This run uses the ASAP7 PDK with modified .lib files. The gates' delay, capacitance and power values were changed, so the results differ from those of the original ASAP7. The other PDK files (.lef, .gds, wire RC) are unchanged.

<file path="src/rtl/shift_reg_out_fifo.sv">
// Output buffer for shift_reg_top: packs three lanes into one word and queues it
// behind a first-word-fall-through VALID/READY port. Optional: SHIFT_REG_OUT_FIFO_CHANGE_ONLY_EN.
module shift_reg_out_fifo #(
  parameter int W1    = 12,
  parameter int W2    = 32,
  parameter int W3    = 1,
  parameter int DEPTH = 16,
  parameter int AW    = 4
) (
  input  logic                CLK,
  input  logic                RST,
  input  logic [W1-1:0]       DATA_1_IN,
  input  logic [W2-1:0]       DATA_2_IN,
  input  logic [W3-1:0]       DATA_3_IN,
  input  logic                WR_EN,
  output logic [W1+W2+W3-1:0] DATA_OUT,
  output logic                VALID_OUT,
  input  logic                READY_IN,
  output logic                FULL,
  output logic                EMPTY,
  output logic [AW:0]         COUNT,
  output logic                OVF_FLAG
);

  localparam int            WW       = W1 + W2 + W3;
  localparam logic [AW:0]   CNT_FULL = (AW+1)'(DEPTH);
  localparam logic [AW:0]   CNT_ONE  = (AW+1)'(1);
  localparam logic [AW-1:0] PTR_ONE  = AW'(1);

  logic [WW-1:0] mem_q [DEPTH];
  logic [AW-1:0] wr_ptr_q, wr_ptr_d;
  logic [AW-1:0] rd_ptr_q, rd_ptr_d;
  logic [AW-1:0] rd_ptr_nxt;
  logic [AW:0]   count_q, count_d;
  logic [WW-1:0] data_out_q, data_out_d;
  logic          valid_q, valid_d;
  logic          full_q, full_d;
  logic          empty_q, empty_d;
  logic          ovf_q, ovf_d;
  logic [WW-1:0] in_word;
  logic          wr_req;
  logic          push;
  logic          pop;

  assign in_word = {DATA_3_IN, DATA_2_IN, DATA_1_IN};

`ifdef SHIFT_REG_OUT_FIFO_CHANGE_ONLY_EN
  // Repeated words are filtered before they count as a write request.
  logic [WW-1:0] last_word_q, last_word_d;
  logic          last_valid_q, last_valid_d;

  assign wr_req = WR_EN & (~last_valid_q | (in_word != last_word_q));

  always_comb begin
    last_word_d  = last_word_q;
    last_valid_d = last_valid_q;
    if (push) begin
      last_word_d  = in_word;
      last_valid_d = 1'b1;
    end
  end

  always_ff @(posedge CLK) begin
    if (RST) begin
      last_word_q  <= '0;
      last_valid_q <= 1'b0;
    end else begin
      last_word_q  <= last_word_d;
      last_valid_q <= last_valid_d;
    end
  end
`else
  assign wr_req = WR_EN;
`endif

  assign pop  = valid_q & READY_IN;
  assign push = wr_req & (~full_q | pop);

  always_comb begin
    wr_ptr_d   = wr_ptr_q;
    rd_ptr_d   = rd_ptr_q;
    rd_ptr_nxt = rd_ptr_q + PTR_ONE;
    count_d    = count_q;
    data_out_d = data_out_q;
    ovf_d      = ovf_q | (wr_req & full_q & ~pop);

    if (push) wr_ptr_d = wr_ptr_q + PTR_ONE;
    if (pop)  rd_ptr_d = rd_ptr_nxt;

    case ({push, pop})
      2'b10:   count_d = count_q + CNT_ONE;
      2'b01:   count_d = count_q - CNT_ONE;
      default: count_d = count_q;
    endcase

    // Head register: when the popped word was the only one, the new head is
    // the word being written this cycle and is not yet in storage.
    if (pop) begin
      if (count_q != CNT_ONE)
        data_out_d = mem_q[rd_ptr_nxt];
      else if (push)
        data_out_d = in_word;
    end else if ((count_q == '0) && push) begin
      data_out_d = in_word;
    end

    full_d  = (count_d == CNT_FULL);
    empty_d = (count_d == '0);
    valid_d = (count_d != '0);
  end

  always_ff @(posedge CLK) begin
    if (push) mem_q[wr_ptr_q] <= in_word;
  end

  always_ff @(posedge CLK) begin
    if (RST) begin
      wr_ptr_q   <= '0;
      rd_ptr_q   <= '0;
      count_q    <= '0;
      data_out_q <= '0;
      valid_q    <= 1'b0;
      full_q     <= 1'b0;
      empty_q    <= 1'b1;
      ovf_q      <= 1'b0;
    end else begin
      wr_ptr_q   <= wr_ptr_d;
      rd_ptr_q   <= rd_ptr_d;
      count_q    <= count_d;
      data_out_q <= data_out_d;
      valid_q    <= valid_d;
      full_q     <= full_d;
      empty_q    <= empty_d;
      ovf_q      <= ovf_d;
    end
  end

  assign DATA_OUT  = data_out_q;
  assign VALID_OUT = valid_q;
  assign FULL      = full_q;
  assign EMPTY     = empty_q;
  assign COUNT     = count_q;
  assign OVF_FLAG  = ovf_q;

endmodule

</file>
<file path="config.mk">
export PLATFORM = asap7
export DESIGN_NAME = shift_reg_out_fifo
export DESIGN_NICKNAME = d
export VERILOG_FILES = /design/src/rtl/shift_reg_out_fifo.sv
export SDC_FILE = /design/constraint.sdc
export NUM_CORES = 1
export LEC_CHECK = 0
export ABC_CLOCK_PERIOD_IN_PS = 590
export BUFFER_PORTS_ARGS = -buffer_cell BUFx2_ASAP7_75t_R
export CORE_MARGIN = 1.2
export CORE_UTILIZATION = 56
export CORNER = TC
export DETAILED_ROUTE_END_ITERATION = 10
export GPL_ROUTABILITY_DRIVEN = 0
export PLACE_DENSITY = 0.77
export SLEW_MARGIN = 20
export SYNTH_ARGS = -nofsm -noshare
export SYNTH_HDL_FRONTEND = slang
export SYNTH_SLANG_ARGS = --single-unit
export TC_NLDM_LIB_FILES = /design/modified/asap7sc7p5t_AO_RVT_TT_nldm_211120.lib /design/modified/asap7sc7p5t_INVBUF_RVT_TT_nldm_220122.lib /design/modified/asap7sc7p5t_OA_RVT_TT_nldm_211120.lib /design/modified/asap7sc7p5t_SIMPLE_RVT_TT_nldm_211120.lib /design/modified/asap7sc7p5t_SEQ_RVT_TT_nldm_220123.lib
</file>
<file path="constraint.sdc">
# times in ps, capacitances in fF
create_clock -name CLK -period 590 [get_ports CLK]
set_input_delay 59 -clock CLK [delete_from_list [all_inputs] [get_ports CLK]]
set_output_delay 59 -clock CLK [all_outputs]
set_load 2 [all_outputs]
</file>
<file path="asap7_excerpts/config.mk">
# Some lines of asap7/config.mk
# A value set with ?= is a default, which the design's own settings replace.
export DONT_USE_CELLS          = *x1p*_ASAP7* *xp*_ASAP7*
export DONT_USE_CELLS          += SDF* ICG*
export PLACE_DENSITY ?= 0.60
export MIN_ROUTING_LAYER       ?= M2
export MIN_CLK_ROUTING_LAYER   ?= M4
export MAX_ROUTING_LAYER       ?= M7
</file>
<file path="asap7_excerpts/tech.lef">
# Some lines of asap7/lef/asap7_tech_1x_201209.lef
LAYER M1
  TYPE ROUTING ;
  DIRECTION VERTICAL ;
  PITCH 0.036 ;
  WIDTH 0.018 ;
END M1
LAYER M2
  TYPE ROUTING ;
  DIRECTION HORIZONTAL ;
  WIDTH 0.018 ;
  PITCH 0.045 0.036 ;
END M2
LAYER M3
  TYPE ROUTING ;
  DIRECTION VERTICAL ;
  PITCH 0.036 ;
  WIDTH 0.018 ;
END M3
LAYER M4
  TYPE ROUTING ;
  DIRECTION HORIZONTAL ;
  PITCH 0.048 ;
  WIDTH 0.024 ;
END M4
LAYER M5
  TYPE ROUTING ;
  DIRECTION VERTICAL ;
  PITCH 0.048 ;
  WIDTH 0.024 ;
END M5
LAYER M6
  TYPE ROUTING ;
  DIRECTION HORIZONTAL ;
  PITCH 0.064 ;
  WIDTH 0.032 ;
END M6
LAYER M7
  TYPE ROUTING ;
  DIRECTION VERTICAL ;
  PITCH 0.064 ;
  WIDTH 0.032 ;
  TYPE ROUTING ;
  DIRECTION VERTICAL ;
END M7
# Some lines of asap7/lef/asap7sc7p5t_28_R_1x_220121a.lef
SITE asap7sc7p5t
  CLASS CORE ;
  SIZE 0.054 BY 0.270 ;
END asap7sc7p5t
</file>
<file path="asap7_excerpts/setRC.tcl">
# Some lines of asap7/setRC.tcl
# Resistance in kohm and capacitance in fF, per um of wire. Final timing uses extracted values instead.
set_layer_rc -layer M2 -resistance 4.62311E-02 -capacitance 1.84542E-01
set_layer_rc -layer M3 -resistance 3.63251E-02 -capacitance 1.53955E-01
set_layer_rc -layer M4 -resistance 2.03083E-02 -capacitance 1.89434E-01
set_layer_rc -layer M5 -resistance 1.93005E-02 -capacitance 1.71593E-01
set_layer_rc -layer M6 -resistance 1.18619E-02 -capacitance 1.76146E-01
set_layer_rc -layer M7 -resistance 1.25311E-02 -capacitance 1.47030E-01
set_wire_rc -signal -resistance 3.23151E-02 -capacitance 1.73323E-01
set_wire_rc -clock -resistance 5.13971E-02 -capacitance 1.44549E-01
</file>
<file path="asap7_excerpts/modified/cells.lib">
/* Modified .lib (not the original ASAP7 values) */
/* Excerpt of the modified library that the flow read. Cells: for some kinds of gate, the type with
   the most total area after synthesis (run 1). Some cells of the worst setup path after synthesis
   (run 1) are included. Some of that path's arcs have their delay table, with only the index points
   near the path's slews and loads. Of an arc's conditions, only those that set its delay on the
   path are kept. Further tables are examples, with their first few index points only. All files
   have the units and conditions of the first. Other cells, attributes and tables are omitted. */
/* /design/modified/asap7sc7p5t_AO_RVT_TT_nldm_211120.lib (modified) */
library (asap7sc7p5t_AO_RVT_TT_nldm_211120) {
  delay_model : table_lookup;
  capacitive_load_unit (1,ff);
  leakage_power_unit : "1pW";
  time_unit : "1ps";
  voltage_unit : "1V";
  input_threshold_pct_fall : 50;
  input_threshold_pct_rise : 50;
  nom_voltage : 0.7;
  output_threshold_pct_fall : 50;
  output_threshold_pct_rise : 50;
  slew_lower_threshold_pct_fall : 10;
  slew_lower_threshold_pct_rise : 10;
  slew_upper_threshold_pct_fall : 90;
  slew_upper_threshold_pct_rise : 90;
  lu_table_template (delay_template_7x7_x1) {
    variable_1 : input_net_transition;
    variable_2 : total_output_net_capacitance;
  }
  power_lut_template (power_template_7x7_x1) {
    variable_1 : input_transition_time;
    variable_2 : total_output_net_capacitance;
  }
  cell (AO21x1_ASAP7_75t_R) {
    area : 0.08748;
    leakage_power () {
      value : 191.706;
    }
    pin (Y) {
      direction : output;
      function : "(A1 * A2) + (B)";
      internal_power () {
        related_pin : "B";
        when : "(!A1 * !A2)";
        rise_power (power_template_7x7_x1) {
          index_1 ("5, 10, 20");
          index_2 ("0.72, 1.44");
          values ( \
            "0.0788362, 0.0819983", \
            "0.0755914, 0.0785749", \
            "0.0724121, 0.0749266" \
          );
        }
      }
    }
    pin (A1) {
      direction : input;
      capacitance : 0.561585;
    }
    pin (A2) {
      direction : input;
      capacitance : 0.57572;
    }
    pin (B) {
      direction : input;
      capacitance : 0.576444;
    }
  }
  cell (AO222x2_ASAP7_75t_R) {
    area : 0.17496;
    pin (Y) {
      direction : output;
      function : "(A1 * A2) + (B1 * B2) + (C1 * C2)";
      timing () {
        related_pin : "A2";
        timing_sense : positive_unate;
        timing_type : combinational;
        when : "(A1 * B1 * !B2 * C1 * !C2)";
        cell_fall (delay_template_7x7_x1) {
          index_1 ("10, 20, 40");
          index_2 ("1.44, 2.88");
          values ( \
            "71.3533, 78.4306", \
            "74.9205, 81.9707", \
            "81.4214, 88.4838" \
          );
        }
      }
    }
    pin (A1) {
      direction : input;
      capacitance : 0.553439;
    }
    pin (A2) {
      direction : input;
      capacitance : 0.519813;
    }
    pin (B1) {
      direction : input;
      capacitance : 0.549842;
    }
    pin (B2) {
      direction : input;
      capacitance : 0.504036;
    }
    pin (C1) {
      direction : input;
      capacitance : 0.595035;
    }
    pin (C2) {
      direction : input;
      capacitance : 0.551245;
    }
  }
}
/* /design/modified/asap7sc7p5t_INVBUF_RVT_TT_nldm_220122.lib (modified) */
library (asap7sc7p5t_INVBUF_RVT_TT_nldm_211120) {
  lu_table_template (delay_template_7x7_x1) {
    variable_1 : input_net_transition;
    variable_2 : total_output_net_capacitance;
  }
  cell (BUFx2_ASAP7_75t_R) {
    area : 0.0729;
    leakage_power () {
      value : 234.653;
    }
    pin (Y) {
      direction : output;
      function : "A";
    }
    pin (A) {
      direction : input;
      capacitance : 0.411395;
    }
  }
  cell (BUFx6f_ASAP7_75t_R) {
    area : 0.1458;
    pin (Y) {
      direction : output;
      function : "A";
      timing () {
        related_pin : "A";
        timing_sense : positive_unate;
        timing_type : combinational;
        cell_fall (delay_template_7x7_x1) {
          index_1 ("10, 20, 40");
          index_2 ("2.88, 5.76");
          values ( \
            "30.5964, 34.4896", \
            "36.7805, 40.6185", \
            "47.1835, 51.212" \
          );
        }
      }
    }
    pin (A) {
      direction : input;
      capacitance : 0.92621;
    }
  }
  cell (INVx1_ASAP7_75t_R) {
    area : 0.04374;
    leakage_power () {
      value : 65.4833;
    }
    pin (Y) {
      direction : output;
      function : "!A";
      timing () {
        related_pin : "A";
        timing_sense : negative_unate;
        timing_type : combinational;
        cell_rise (delay_template_7x7_x1) {
          index_1 ("5, 10, 20");
          index_2 ("0.72, 1.44, 2.88");
          values ( \
            "13.3999, 19.092, 30.2165", \
            "16.8768, 22.5348, 33.587", \
            "22.4908, 29.6211, 41.0593" \
          );
        }
      }
    }
    pin (A) {
      direction : input;
      capacitance : 0.489743;
    }
  }
}
/* /design/modified/asap7sc7p5t_OA_RVT_TT_nldm_211120.lib (modified) */
library (asap7sc7p5t_OA_RVT_TT_nldm_211120) {
  lu_table_template (delay_template_7x7_x1) {
    variable_1 : input_net_transition;
    variable_2 : total_output_net_capacitance;
  }
  cell (OA211x2_ASAP7_75t_R) {
    area : 0.11664;
    leakage_power () {
      value : 239.253;
    }
    pin (Y) {
      direction : output;
      function : "(A1 * B * C) + (A2 * B * C)";
      timing () {
        related_pin : "A1";
        timing_sense : positive_unate;
        timing_type : combinational;
        cell_rise (delay_template_7x7_x1) {
          index_1 ("20, 40");
          index_2 ("1.44, 2.88");
          values ( \
            "50.34, 57.1641", \
            "59.8062, 66.658" \
          );
        }
      }
    }
    pin (A1) {
      direction : input;
      capacitance : 0.429521;
    }
    pin (A2) {
      direction : input;
      capacitance : 0.454879;
    }
    pin (B) {
      direction : input;
      capacitance : 0.346555;
    }
    pin (C) {
      direction : input;
      capacitance : 0.35592;
    }
  }
}
/* /design/modified/asap7sc7p5t_SIMPLE_RVT_TT_nldm_211120.lib (modified) */
library (asap7sc7p5t_SIMPLE_RVT_TT_nldm_211120) {
  lu_table_template (delay_template_7x7_x1) {
    variable_1 : input_net_transition;
    variable_2 : total_output_net_capacitance;
  }
  power_lut_template (power_template_7x7_x1) {
    variable_1 : input_transition_time;
    variable_2 : total_output_net_capacitance;
  }
  cell (AND2x2_ASAP7_75t_R) {
    area : 0.08748;
    leakage_power () {
      value : 217.19;
    }
    pin (Y) {
      direction : output;
      function : "(A * B)";
    }
    pin (A) {
      direction : input;
      capacitance : 0.517159;
    }
    pin (B) {
      direction : input;
      capacitance : 0.563165;
    }
  }
  cell (AND2x4_ASAP7_75t_R) {
    area : 0.1458;
    pin (Y) {
      direction : output;
      function : "(A * B)";
      timing () {
        related_pin : "B";
        timing_sense : positive_unate;
        timing_type : combinational;
        cell_fall (delay_template_7x7_x1) {
          index_1 ("80, 160");
          index_2 ("2.88, 5.76");
          values ( \
            "65.033, 70.7515", \
            "85.849, 92.0413" \
          );
        }
      }
    }
    pin (A) {
      direction : input;
      capacitance : 1.09442;
    }
    pin (B) {
      direction : input;
      capacitance : 1.05547;
    }
  }
  cell (NAND2x1_ASAP7_75t_R) {
    area : 0.08748;
    leakage_power () {
      value : 119.519;
    }
    pin (Y) {
      direction : output;
      function : "(!A) + (!B)";
      timing () {
        related_pin : "A";
        timing_sense : negative_unate;
        timing_type : combinational;
        cell_rise (delay_template_7x7_x1) {
          index_1 ("5, 10, 20");
          index_2 ("0.72, 1.44");
          values ( \
            "11.5186, 14.8088", \
            "13.4227, 16.8209", \
            "17.4833, 20.8175" \
          );
        }
      }
    }
    pin (A) {
      direction : input;
      capacitance : 0.772343;
    }
    pin (B) {
      direction : input;
      capacitance : 0.772458;
    }
  }
  cell (NOR2x1_ASAP7_75t_R) {
    area : 0.08748;
    leakage_power () {
      value : 98.4754;
    }
    pin (Y) {
      direction : output;
      function : "(!A * !B)";
      internal_power () {
        related_pin : "B";
        rise_power (power_template_7x7_x1) {
          index_1 ("5, 10, 20");
          index_2 ("0.72, 1.44");
          values ( \
            "0.278259, 0.283712", \
            "0.269437, 0.277828", \
            "0.26338, 0.267851" \
          );
        }
      }
    }
    pin (A) {
      direction : input;
      capacitance : 0.831129;
    }
    pin (B) {
      direction : input;
      capacitance : 0.844259;
    }
  }
  cell (NOR2x2_ASAP7_75t_R) {
    area : 0.1458;
    pin (Y) {
      direction : output;
      function : "(!A * !B)";
      timing () {
        related_pin : "A";
        timing_sense : negative_unate;
        timing_type : combinational;
        cell_fall (delay_template_7x7_x1) {
          index_1 ("80, 160, 320");
          index_2 ("1.44, 2.88, 5.76");
          values ( \
            "47.3538, 57.063, 73.5848", \
            "64.1261, 77.469, 99.7173", \
            "87.6952, 105.197, 134.877" \
          );
        }
      }
    }
    pin (A) {
      direction : input;
      capacitance : 1.60256;
    }
    pin (B) {
      direction : input;
      capacitance : 1.70219;
    }
  }
  cell (OR2x2_ASAP7_75t_R) {
    area : 0.08748;
    leakage_power () {
      value : 156.193;
    }
    pin (Y) {
      direction : output;
      function : "(A) + (B)";
      timing () {
        related_pin : "A";
        timing_sense : positive_unate;
        timing_type : combinational;
        cell_rise (delay_template_7x7_x1) {
          index_1 ("5, 10, 20");
          index_2 ("1.44, 2.88");
          values ( \
            "26.1661, 30.9373", \
            "28.6611, 33.4548", \
            "33.4233, 38.1552" \
          );
        }
      }
    }
    pin (A) {
      direction : input;
      capacitance : 0.450978;
    }
    pin (B) {
      direction : input;
      capacitance : 0.46348;
    }
  }
  cell (XNOR2x2_ASAP7_75t_R) {
    area : 0.16038;
    leakage_power () {
      value : 312.229;
    }
    pin (Y) {
      direction : output;
      function : "(A * B) + (!A * !B)";
      timing () {
        related_pin : "A";
        timing_sense : positive_unate;
        timing_type : combinational;
        when : "B";
        cell_rise (delay_template_7x7_x1) {
          index_1 ("5, 10");
          index_2 ("1.44, 2.88");
          values ( \
            "25.9192, 30.2934", \
            "27.2858, 31.6594" \
          );
        }
      }
    }
    pin (A) {
      direction : input;
      capacitance : 0.962928;
    }
    pin (B) {
      direction : input;
      capacitance : 0.930945;
    }
  }
}
/* /design/modified/asap7sc7p5t_SEQ_RVT_TT_nldm_220123.lib (modified) */
library (asap7sc7p5t_SEQ_RVT_TT_nldm_220123) {
  lu_table_template (delay_template_7x7) {
    variable_1 : input_net_transition;
    variable_2 : total_output_net_capacitance;
  }
  power_lut_template (passive_power_template_7x1) {
    variable_1 : input_transition_time;
  }
  cell (DFFHQNx1_ASAP7_75t_R) {
    area : 0.2916;
    leakage_power () {
      value : 351.498;
    }
    pin (QN) {
      direction : output;
      function : "IQN";
      timing () {
        related_pin : "CLK";
        timing_sense : non_unate;
        timing_type : rising_edge;
        cell_rise (delay_template_7x7) {
          index_1 ("5, 10");
          index_2 ("1.44, 2.88, 5.76, 11.52");
          values ( \
            "104.552, 120.584, 147.465, 195.207", \
            "108.049, 124.084, 150.962, 198.704" \
          );
        }
      }
    }
    pin (CLK) {
      direction : input;
      capacitance : 0.43201;
      internal_power () {
        when : "(!D * !QN)";
        fall_power (passive_power_template_7x1) {
          index_1 ("5, 10, 20");
          values ( \
            "0.677128, 0.673078, 0.666117" \
          );
        }
      }
    }
    pin (D) {
      direction : input;
      capacitance : 0.508528;
    }
    ff (IQN,IQNN) {
      clocked_on : "CLK";
      next_state : "!D";
    }
  }
}
</file>
Results with the modified .lib:
== After elaboration in Yosys (flattened, before gate mapping) ==
Memory sizes are Yosys's and may differ from the RTL's.
Cells that the tools add are included.
Storage, ports and cells
  register bits after elaboration: 62
  memories kept: 1
  word-level logic and storage cells: 39
  output and inout port bits: 54
  input port bits: 49
  RAM bits: 720
Memories
  mem_q: depth 16, width 45, rd ports 1, clocked after Yosys merged registers in 0, write ports 1, RTL line 30  | logic [WW-1:0] mem_q [DEPTH];
Cells by class
  reduce and logical (&&, ||, !) cells: 6
  bitwise operators: 8
  eq/ne operators: 5
  $add $sub $neg: 4
  multiplexer cells: 7
Operators with widths (number)
  two-way mux 45 bit: 4
  zero test 5 bit: 2
  one-hot mux 5 bit (2 select lines): 1
  adder 4 x 1 -> 4 bit (second input constant): 2
  adder 5 x 1 -> 5 bit (second input constant): 1
  == test 5 bit (second input constant): 1
  != test 5 x 1 -> 1 bit (second input constant): 1
  nonzero test 5 bit: 1
  subtractor 5 x 1 -> 5 bit (second input constant): 1
  AND 1 bit: 4
  != test 3 x 2 -> 1 bit (second input constant): 1
  == test 2 x 1 -> 1 bit (second input constant): 1
  == test 2 bit (second input constant): 1
  two-way mux 1 bit: 2
  NOT 1 bit: 2
  OR 1 bit: 2
  AND reduction 2 bit: 1
  nonzero test 2 bit: 1
  logical AND 1 bit: 1

== Logic depth before layout (Yosys ltp) ==
Gate-level depths: netlist (run 1).
  depth after elaboration: 6
  mapped depth: 10
  depth with buffers taken out: 6

== Worst setup path after synthesis (run 1) ==
OpenSTA, ideal clock, no wires.
  path kind: register to register
  from: reg rd_ptr_q[0]
  to: reg data_out_q[10] (netlist: DATA_OUT[10])
  period minus slack after synthesis: 617.0 ps
  path buffers: 2
  path slack: -27.0 ps
  library setup time: 40.8 ps
  data arrival time: 576.2 ps
  stages on the path, launching flop included: 9
  data required time: 549.2 ps
  cell sequence: DFFHQNx1 -> NOR2x2 -> AND2x4 -> BUFx6f -> AO222x2 -> AO222x2 -> AOI21x1 -> OA211x2 -> BUFx3
On the way
  cells in the longest elaborated chain, start to end: 4
Ends and longest elaborated chain
  start, declared: RTL line 32  | logic [AW-1:0] rd_ptr_q, rd_ptr_d;
  start signal, assigned: RTL line 128  | rd_ptr_q <= rd_ptr_d;
  adder 4 x 1 -> 4 bit: RTL line 82  | rd_ptr_nxt = rd_ptr_q + PTR_ONE;
  memory (16 x 45 bit)
  two-way mux 45 bit: RTL line 99  | if (count_q != CNT_ONE)
  two-way mux 45 bit: RTL line 98  | if (pop) begin
  end signal, assigned: RTL line 130  | data_out_q <= data_out_d;
  end, declared: RTL line 35  | logic [WW-1:0] data_out_q, data_out_d;
Every way passes these cells.
A chain may end at the register's enable or synchronous reset.

== Worst setup path in the final report (run 1) ==
  from: reg rd_ptr_q[1]
  to: reg data_out_q[17] (netlist: DATA_OUT[17])
The elaborated chain is that of the path after synthesis.

== Cells and area after synthesis (run 1), for the excerpt's cell types ==
Cells by type
  DFFHQNx1: number 782, total area 228.031 um^2
  AO21x1: number 844, total area 73.833 um^2
  NOR2x1: number 742, total area 64.910 um^2
  BUFx2: number 247, total area 18.006 um^2
  OA211x2: number 140, total area 16.330 um^2
  AO222x2: number 83, total area 14.522 um^2
  OR2x2: number 65, total area 5.686 um^2
  AND2x2: number 63, total area 5.511 um^2
  INVx1: number 124, total area 5.424 um^2
  NAND2x1: number 57, total area 4.986 um^2
  BUFx6f: number 23, total area 3.353 um^2
  XNOR2x2: number 10, total area 1.604 um^2
  AND2x4: number 4, total area 0.583 um^2
  NOR2x2: number 1, total area 0.146 um^2
  types not in the excerpt (28): number 612, total area 70.757 um^2
  total: number 3797, total area 513.683 um^2

== Slew, load and delay along the worst setup path after synthesis (run 1) ==
OpenSTA, ideal clock, no wires.
Launch
  path kind: register to register
  clock arrival at the launching flip-flop: 0.0 ps
Arc by arc
  DFFHQNx1: pins CLK->QN, transitions rise->rise, input transition 0.0 ps, fanout 4, load 5.20 fF, cell delay 138.7 ps, output arrival 138.7 ps
  NOR2x2: pins A->Y, transitions rise->fall, input transition 113.4 ps, fanout 7, load 4.85 fF, cell delay 78.5 ps, output arrival 217.3 ps
  AND2x4: pins B->Y, transitions fall->fall, input transition 84.1 ps, fanout 7, load 4.61 fF, cell delay 69.5 ps, output arrival 286.8 ps
  BUFx6f: pins A->Y, transitions fall->fall, input transition 25.6 ps, fanout 10, load 5.20 fF, cell delay 42.8 ps, output arrival 329.7 ps
  AO222x2: pins A2->Y, transitions fall->fall, input transition 19.1 ps, fanout 2, load 1.04 fF, cell delay 72.6 ps, output arrival 402.3 ps
  AO222x2: pins C2->Y, transitions fall->fall, input transition 23.1 ps, fanout 1, load 1.14 fF, cell delay 71.0 ps, output arrival 473.3 ps
  AOI21x1: pins B->Y, transitions fall->rise, input transition 24.0 ps, fanout 1, load 0.43 fF, cell delay 22.5 ps, output arrival 495.8 ps
  OA211x2: pins A1->Y, transitions rise->rise, input transition 27.1 ps, fanout 1, load 0.48 fF, cell delay 49.2 ps, output arrival 545.0 ps
  BUFx3: pins A->Y, transitions rise->rise, input transition 17.5 ps, fanout 1, load 0.51 fF, cell delay 31.2 ps, output arrival 576.2 ps
At the end point
  data arrival time: 576.2 ps
  data required time: 549.2 ps
  path slack: -27.0 ps

Results with the modified .lib:
==> run_results.csv, run 1 <==
group,metric,value,unit
setup_path,reg2reg_slack,-39,ps
yosys,synth_common_cells,"AO21x1, DFFHQNx1, NOR2x1, BUFx2, OA211x2",
global_routing,first_global_vias,30300,
hold_path,min_path_type,"in2reg",
cts,h-tree-depth,2,
yosys,synthAdderAreaFrac,0,%
setup_path,r2r-start,"rd_ptr_q[1]",
pwr,total_leakage_power,842,nW
yosys,synth_compound_area_share,28.7,%
cts,cts_buffers,48,
timing,tightest_slew,254,ps
global_routing,grt_max_degree,55,
yosys,ys_ff_latch,782,
drt,routed_via_density,8.41,
setup_path,end_kind,"flip-flop",
drt,totalWireLength,11900,um
drt,drt_iter0_markers,905,
layout,layout.area.seq,228,um^2
layout,final_core_util,61.7,%
yosys,synth_top_area_share,44.4,%
global_routing,overflow,0,
timing,fin_skew,17.8,ps
status,status,"complete, but fails checks",
setup_path,reg2reg_depth,9,
run,cap_violations,0,
timing,slew_violations,0,
layout,syn2layout_area_growth,8.82,%
floorplanning,die_area,1070,um^2
yosys,synth_xor_area_share,0.312,%
setup_path,required,731,ps
cts,cts-root-buf,"BUFx8",
yosys,ys_async_sr_fraction,0,%
setup_path,cp_data_arrival_time,770,ps
drt,wire_per_inst,2.84,um
yosys,synth_comb_area_leader,"compound AO/OA/AOI/OAI gates",
layout,final_layout_size_suffix_gt1_share,27.2,%
floorplanning,die_h,32.7,um
layout,fillers,4282,
place,post-place-cells,3918,
timing,fin_crit,629,ps
cts,cts_tree,"built",
timing,hold_viol,0,
pwr,vdd_drop_max,0.00334,V
yosys,synthSimpleGateAreaFrac,17.9,%
global_routing,grt_pass1_wl,17400,um
status,violations,"setup timing",
place,place_area,516,um^2
yosys,yosysTopAreaCell,"DFFHQNx1",
drt,drc,0,
yosys,synth_cells,3797,
drt,dr_total_vias,35100,
cts,clock_sinks,782,
timing,timing.fmax,1590,MHz
timing,setup_viol,45,
yosys,postSynthAreaPerCell,0.135,um^2
setup_path,worstSetupStartpointType,"flip-flop",
drt,first_pass_iters,6,
layout,num_antenna_cells,0,
yosys,syn_nets,3846,
yosys,yosysSeqAreaShare,44.4,%
floorplanning,die_x,32.7,um
layout,nets,3911,
drt,drtAntennaViolNets,0,
timing,rsz0062_at_grt,"true",
global_routing,track_usage,12.7,%
setup_path,path_max_fanout,9,
timing,max-slew-margin-rel,20.5,%
cts,insertion_delay,177,ps
layout,fin_cells,4176,
pwr,p_per_area,8700,nW/um^2
yosys,synth_most_common_cell,"AO21x1",
yosys,yosys.cell_types.count,42,
yosys,synth_area,514,um^2
hold_path,holdPathEnd,"DATA_OUT[5]",
layout,multiInputGateArea,243,um^2
timing,tns,-1063,ps
cts,cts.path.max_buffers,3,
place,place_hpwl,7030,um
place,port_buffers,102,
floorplanning,design.core.area,906,um^2
timing,fin_crit_sh,107,%
setup_path,rr_endpoint,"DATA_OUT[17]",
setup_path,crit_type,"reg2reg",
floorplanning,rows,111,
cts,clkTransAtPathRegs,27,ps
yosys,ys.flop_type,"DFFHQNx1",
floorplanning,num_io_pins,103,
floorplanning,start_util,56.7,%
layout,design_area,559,um^2
yosys,yosysWarnings,1,
hold_path,hold_depth,4,
yosys,synth.area.top_cells,"DFFHQNx1, AO21x1, NOR2x1",
hold_path,worstHoldStart,"DATA_1_IN[5]",
timing,setup_slack,-38.8,ps
==> how the worst max path moves through the flow <==
stage	slack, ps	to	from
final	-39	DATA_OUT[17]	rd_ptr_q[1]
after CTS	-27	DATA_OUT[22]	rd_ptr_q[0]
after detailed placement	-46	DATA_OUT[40]	rd_ptr_q[0]
after global routing	-48	DATA_OUT[37]	rd_ptr_q[1]
after global placement	-45	DATA_OUT[41]	rd_ptr_q[0]
after floorplan	-24	DATA_OUT[10]	rd_ptr_q[1]
==> power by group <==
| part | internal (mW) | switching [mW] | total, mW |
|---|---|---|---|
| Clock | 0.699 | 0.518 | 1.22 |
| Sequential | 2.39 | 0.173 | 2.56 |
| Combinational | 0.611 | 0.472 | 1.08 |
==> layout make-up <==
class                      instances  share of cell area, %
inverter                         129                   1.06
sequential                       782                   40.8
tap                              278                   1.45
timing repair buffer             440                   9.47
clock inverter                    15                  0.323
clock buffer                      71                   3.35
multi-input combinational       2461                   43.5
==> metal layers <==
layer | track usage [%] | routed length (um)
M2 | 30.8 | 4270
M3 | 26.9 | 5910
M4 | 1.84 | 1430
M5 | 1.90 | 258
M6 | 0 | 5
M7 | 0 | 0
==> registers in the layout, summed over array words and instances, names as in the netlist <==
signal	cells
rd_ptr_q	4
wr_ptr_q	4
EMPTY	1
COUNT	5
DATA_OUT	45
VALID_OUT	1
OVF_FLAG	1
FULL	1
mem_q	720
==> cell usage in the layout (no fill, tap or decap), drive strengths merged <==
cell type / Yosys / layout
OAI21: 64 / 64
XNOR2: 10 / 13
AND5: 6 / 6
AND4: 11 / 11
AOI211: 16 / 16
OA21: 108 / 108
AND3: 41 / 41
AO32: 2 / 2
OR5: 1 / 1
AO22: 3 / 3
AOI21: 17 / 17
NAND2: 59 / 59
OA222: 15 / 15
AO21: 845 / 845
OR3: 44 / 44
BUF: 431 / 511
NOR3: 2 / 2
DFFHQN: 782 / 782
OA211: 140 / 140
CKINVDC: 0 / 2
INV: 129 / 142
AO221: 82 / 82
OR2: 65 / 65
OA22: 14 / 14
NOR2: 743 / 743
AO222: 83 / 83
OR4: 1 / 1
OAI22: 16 / 16
AND2: 67 / 70
==> cells by family after synthesis <==
group | after synthesis
compound gates | 1405
simple gates | 1040
flops | 782
buf+inv | 560
xor+xnor | 10
==> worst max-delay path, stage by stage (launching register included) <==
cell and delay [ps]:
DFFHQNx3 149, BUFx6f 54, NOR2x2 35, AND2x4 64
BUFx6f 46, BUFx12f 39, AO222x2 75, AO221x1 53
OAI21x1 23, OA211x2 50
==> stage by stage <==
stage               setup WS, ps  hold WS, ps  power (mW)
floorplan                  -24.3         96.3        3.52
global placement           -44.7          144        3.65
detailed placement         -46.0          143        3.66
finish                     -38.8         10.2        4.86
CTS                        -27.5        0.256        4.84
global route               -47.8        0.814        4.97
==> timing repair <==
item                                    4_1_cts  5_1_grt
pin swaps                                    39       10
endpoints found under the hold margin       742        0
setup buffers                                21        1
hold buffers                                124        0
gates resized for setup                      66       46
endpoints found under the setup margin       72      170
cloned                                       18        8
Power figures use the tool's default switching activity.
==> inputs of run 2 (changes only) <==
--- a/config.mk
+++ b/config.mk
@@ -7,7 +7,6 @@
 export LEC_CHECK = 0
 export ABC_CLOCK_PERIOD_IN_PS = 590
 export BUFFER_PORTS_ARGS = -buffer_cell BUFx2_ASAP7_75t_R
-export CORE_MARGIN = 1.2
 export CORE_UTILIZATION = 56
 export CORNER = TC
 export DETAILED_ROUTE_END_ITERATION = 10
Results with the modified .lib:
==> run_results.csv, run 2 (synthesis results as in run 1) <==
group,metric,value,unit
run,cap_violations,0,
layout,syn2layout_area_growth,9.31,%
layout,final_core_util,62.0,%
cts,h-tree-depth,2,
layout,final_layout_size_suffix_gt1_share,27.6,%
floorplanning,die_x,32.3,um
setup_path,required,741,ps
layout,mostFrequentLayoutCells,"AO21x1, DFFHQNx1, NOR2x1",
status,violations,"setup timing",
cts,insertion_delay,189,ps
global_routing,overflow,0,
floorplanning,rows,111,
drt,routed_via_density,8.42,
floorplanning,num_io_pins,103,
timing,max-slew-margin-rel,54.9,%
place,place_area,516,um^2
pwr,total_leakage_power,841,nW
cts,cts-root-buf,"BUFx8",
global_routing,grt_pass1_wl,17700,um
setup_path,crit_type,"reg2reg",
drt,drc,0,
timing,hold_viol,0,
drt,dr_total_vias,35400,
layout,regMostFlops,"mem_q",
layout,fillers,4277,
layout,num_antenna_cells,0,
cts,clkTransAtPathRegs,28,ps
timing,rsz0062_at_grt,"true",
hold_path,min_path_type,"in2reg",
timing,tns,-1673,ps
timing,fin_crit,639,ps
timing,fin_crit_sh,108,%
pwr,vdd_drop_max,0.00346,V
floorplanning,die_h,32.3,um
global_routing,track_usage,13.3,%
timing,setup_slack,-49.1,ps
global_routing,first_global_vias,30700,
drt,first_pass_iters,6,
layout,design_area,561,um^2
timing,fin_skew,22.6,ps
floorplanning,die_area,1040,um^2
timing,setup_viol,45,
timing,timing.fmax,1560,MHz
global_routing,grt_max_degree,86,
setup_path,cpPeakStageDelay,178,ps
drt,drtAntennaViolNets,0,
layout,largest_reg_flops,720,
drt,totalWireLength,12000,um
place,port_buffers,102,
floorplanning,design.core.area,906,um^2
setup_path,path_buf_inv,3,
drt,wire_per_inst,2.85,um
timing,slew_violations,0,
cts,clock_sinks,782,
place,place_hpwl,7140,um
cts,cts_tree,"built",
setup_path,path_max_fanout,16,
layout,nets,3940,
setup_path,worstSetupStartpointType,"flip-flop",
timing,tightest_slew,144,ps
setup_path,critPathSlowestCell,"DFFHQNx3",
setup_path,cp_top_family,"compound AO/OA/AOI/OAI gates",
setup_path,end_kind,"flip-flop",
floorplanning,start_util,56.7,%
pwr,p_per_area,8740,nW/um^2
status,status,"complete, but fails checks",
cts,cts.path.max_buffers,3,
drt,drt_iter0_markers,997,
cts,cts_buffers,49,
setup_path,crit_chain,"BUFx12f -> BUFx12f -> AND2x4 -> BUFx6f -> AO21x1 -> AO21x1 -> OA21x2 -> OAI21x1 -> OA211x2",
layout,layout_commonest_cell,"AO21x1",
setup_path,cp_data_arrival_time,790,ps
## run 2: area by class of cell
class	instances	area [um^2]	share of cell area [%]
Multi-Input combinational cell	2458	243	43.2
Sequential cell	782	228	40.6
Timing Repair Buffer	471	54.7	9.74
Clock buffer	67	18.5	3.29
Tap cell	278	8.11	1.44
Inverter	129	5.89	1.05
Clock inverter	22	3.50	0.623
## run 2: routing by layer
metal	track usage, %	vias up	wire length [um]
M7	0	-	3
M6	0	2	0
M5	2.08	2	240
M4	2.27	225	1450
M3	28.3	2374	6000
M2	31.7	19600	4290
M1	-	13200	-
## run 2: worst reg2reg max path: stages, from the launching register on
cell,delay [ps]
DFFHQNx3,178
BUFx12f,67
BUFx12f,41
AND2x4,42
BUFx6f,53
AO21x1,60
AO21x1,41
OA21x2,44
OAI21x1,23
OA211x2,55
## run 2: worst paths after layout
kind	start	to	slack, ps	cells after the start
max	rd_ptr_q[1]	DATA_OUT[4]	-49	9
min	DATA_2_IN[24]	DATA_OUT[36]	11	6
max reg2reg	rd_ptr_q[1]	DATA_OUT[4]	-49	9
min reg2reg	DATA_OUT[22]	DATA_OUT[22]	131	2
## run 2: report_power, final
part	internal, mW	switching [mW]	leakage, nW
Sequential	2.39	0.175	263
Clock	0.707	0.543	53.8
Combinational	0.619	0.472	524
Total	3.71	1.19	841
## run 2: stage by stage
| stage | power (mW) | instances | hold slack, ps | worst slack [ps] |
|---|---|---|---|---|
| global route | 5.01 | 4207 | 3.10 | -56.2 |
| floorplan | 3.52 | 3797 | 96.3 | -24.3 |
| detailed placement | 3.66 | 3922 | 132 | -82.8 |
| CTS | 4.88 | 4191 | 0.499 | -32.1 |
| finish | 4.90 | 4207 | 11.5 | -49.1 |
| global placement | 3.65 | 3922 | 132 | -84.0 |
## run 2: timing repair
item,CTS,global route
hold endpoints to repair,751,0
endpoints found under the setup margin,45,199
resized for setup,50,46
pin swaps,12,21
cloned,12,8
setup buffers,17,8
hold buffers,151,0
==> inputs of run 3 (changes only) <==
--- a/config.mk
+++ b/config.mk
@@ -11,7 +11,9 @@
 export CORNER = TC
 export DETAILED_ROUTE_END_ITERATION = 10
 export GPL_ROUTABILITY_DRIVEN = 0
+export GPL_TIMING_DRIVEN = 0
 export PLACE_DENSITY = 0.77
+export RECOVER_POWER = 25
 export SLEW_MARGIN = 20
 export SYNTH_ARGS = -nofsm -noshare
 export SYNTH_HDL_FRONTEND = slang
Results with the modified .lib:
==> run_results.csv, run 3 (synthesis results as in run 1) <==
group,metric,value,unit
setup_path,required,742,ps
hold_path,holdPathEnd,"mem_q[13][43]",
timing,setup_viol,271,
global_routing,grt_max_degree,22,
layout,regMostFlops,"mem_q",
timing,setup_slack,-47.0,ps
floorplanning,design.core.area,906,um^2
place,port_buffers,57,
drt,dr_total_vias,38400,
layout,layout_commonest_cell,"AO21x1",
pwr,total_leakage_power,912,nW
floorplanning,rows,111,
cts,clock_sinks,782,
layout,syn2layout_area_growth,13.5,%
setup_path,reg2reg_depth,9,
hold_path,hold_depth,4,
timing,tightest_slew,156,ps
cts,insertion_delay,182,ps
setup_path,worstSetupStartpointType,"flip-flop",
pwr,vdd_drop_max,0.00347,V
setup_path,path_max_fanout,10,
setup_path,end_kind,"flip-flop",
timing,hold_viol,0,
cts,cts.path.max_buffers,3,
cts,cts_buffers,49,
place,place_area,526,um^2
global_routing,first_global_vias,32300,
run,cap_violations,0,
setup_path,cp-startpoint,"rd_ptr_q[0]",
drt,drt_iter0_markers,1073,
hold_path,min_path_type,"in2reg",
cts,h-tree-depth,2,
status,violations,"setup timing",
layout,largest_reg_flops,720,
global_routing,overflow,0,
timing,rsz0062_at_grt,"true",
drt,first_pass_iters,5,
setup_path,cp_data_arrival_time,789,ps
timing,fin_crit,637,ps
pwr,p_per_area,8680,nW/um^2
timing,hold_slack,5.71,ps
hold_path,worstHoldStart,"DATA_2_IN[31]",
layout,fillers,4437,
timing,fin_skew,15.1,ps
floorplanning,start_util,56.7,%
cts,cts_tree,"built",
drt,wire_per_inst,3.34,um
status,status,"complete, but fails checks",
place,place_hpwl,9910,um
drt,totalWireLength,14700,um
floorplanning,num_io_pins,103,
cts,clkTransAtPathRegs,30,ps
timing,fin_crit_sh,108,%
timing,slew_violations,0,
global_routing,track_usage,16.1,%
drt,routed_via_density,8.73,
setup_path,crit_type,"reg2reg",
timing,max-slew-margin-rel,51.2,%
floorplanning,die_h,32.3,um
global_routing,grt_pass1_wl,20300,um
floorplanning,die_x,32.3,um
setup_path,r2r-start,"rd_ptr_q[0]",
setup_path,rr_endpoint,"DATA_OUT[0]",
cts,cts-root-buf,"BUFx8",
layout,num_antenna_cells,0,
layout,design_area,583,um^2
layout,nets,4129,
layout,final_layout_size_suffix_gt1_share,31.9,%
timing,timing.fmax,1570,MHz
drt,drc,0,
setup_path,reg2reg_slack,-47,ps
floorplanning,die_area,1040,um^2
layout,mostFrequentLayoutCells,"AO21x1, DFFHQNx1, NOR2x1",
drt,drtAntennaViolNets,0,
[run 3: changes by cell type in the layout (fill, tap and decap cells not counted), moves of 5 or more]
cell	before	now
NOR2x2	1	42
NOR2x1	742	701
BUFx2	253	328
BUFx10	6	0
BUFx3	1	110
BUFx12f	35	78
BUFx16f	52	57
BUFx4f	5	54
BUFx6f	169	100
[run 3: worst max-delay path by stage]
stage,endpoint,slack [ps],cells past startpoint
floorplan,DATA_OUT[10],-24,8
global placement,DATA_OUT[12],-105,9
detailed placement,DATA_OUT[12],-106,9
CTS,DATA_OUT[9],-32,9
global route,DATA_OUT[4],-51,9
finish,DATA_OUT[0],-47,9
[run 3: cell type report]
cell class	instances	area (um^2)	share of cell area, %
multi-input combinational	2455	245	42.0
sequential	782	228	39.1
buffer	428	52.4	8.99
clock buffer	80	21.4	3.68
timing repair buffer	235	21.3	3.66
tap	278	8.11	1.39
inverter	129	5.82	0.998
clock inverter	10	0.948	0.163
[run 3: critical path: stages, from the launching register on]
cell and delay, ps:
DFFHQNx2 144, BUFx4f 66, BUFx2 62, OA211x2 84, AO21x1 48, AO21x1 42
OA21x2 43, OAI21x1 29, OA211x2 55, BUFx3 34
[run 3: metrics by stage]
stage                     util, %  power (mW)  setup TNS [ps]  setup slack [ps]  std cells
after floorplan                 -        3.52            -494             -24.3       3797
after global placement       58.0        3.69           -6716              -105       4132
after detailed placement     58.0        3.70           -7446              -106       4132
after CTS                    62.9        4.99            -902             -31.9       4372
after global routing         64.3        5.15           -5761             -51.1       4397
final                        64.3        5.06           -3075             -47.0       4397
[run 3: what timing repair did]
action / 4_1_cts / 5_1_grt
endpoints found under the hold margin: 514 / 3
resized for setup: 319 / 193
gates cloned: 12 / 19
pin swaps: 10 / 5
setup buffers: 9 / 5
endpoints found under the setup margin: 668 / 649
hold buffers: 132 / 1
[run 3: power breakdown]
group	switching, mW	internal (mW)	leakage [nW]	total (mW)
logic	0.513	0.652	591	1.17
registers	0.181	2.39	263	2.57
clock network	0.531	0.794	58.8	1.33
total	1.23	3.83	912	5.06
[run 3: metal layers]
metal  wire [um]  part of all wire (%)  up-vias  GRT usage (%)
M4          2250                    15      342           4.79
M2          4980                    34    21200           37.7
M5           471                   3.2       11           3.61
M1             -                     -    13600              -
M6            26                  0.18        0          0.262
M7             0                     0        -              0
M3          6970                    47     3250           32.4
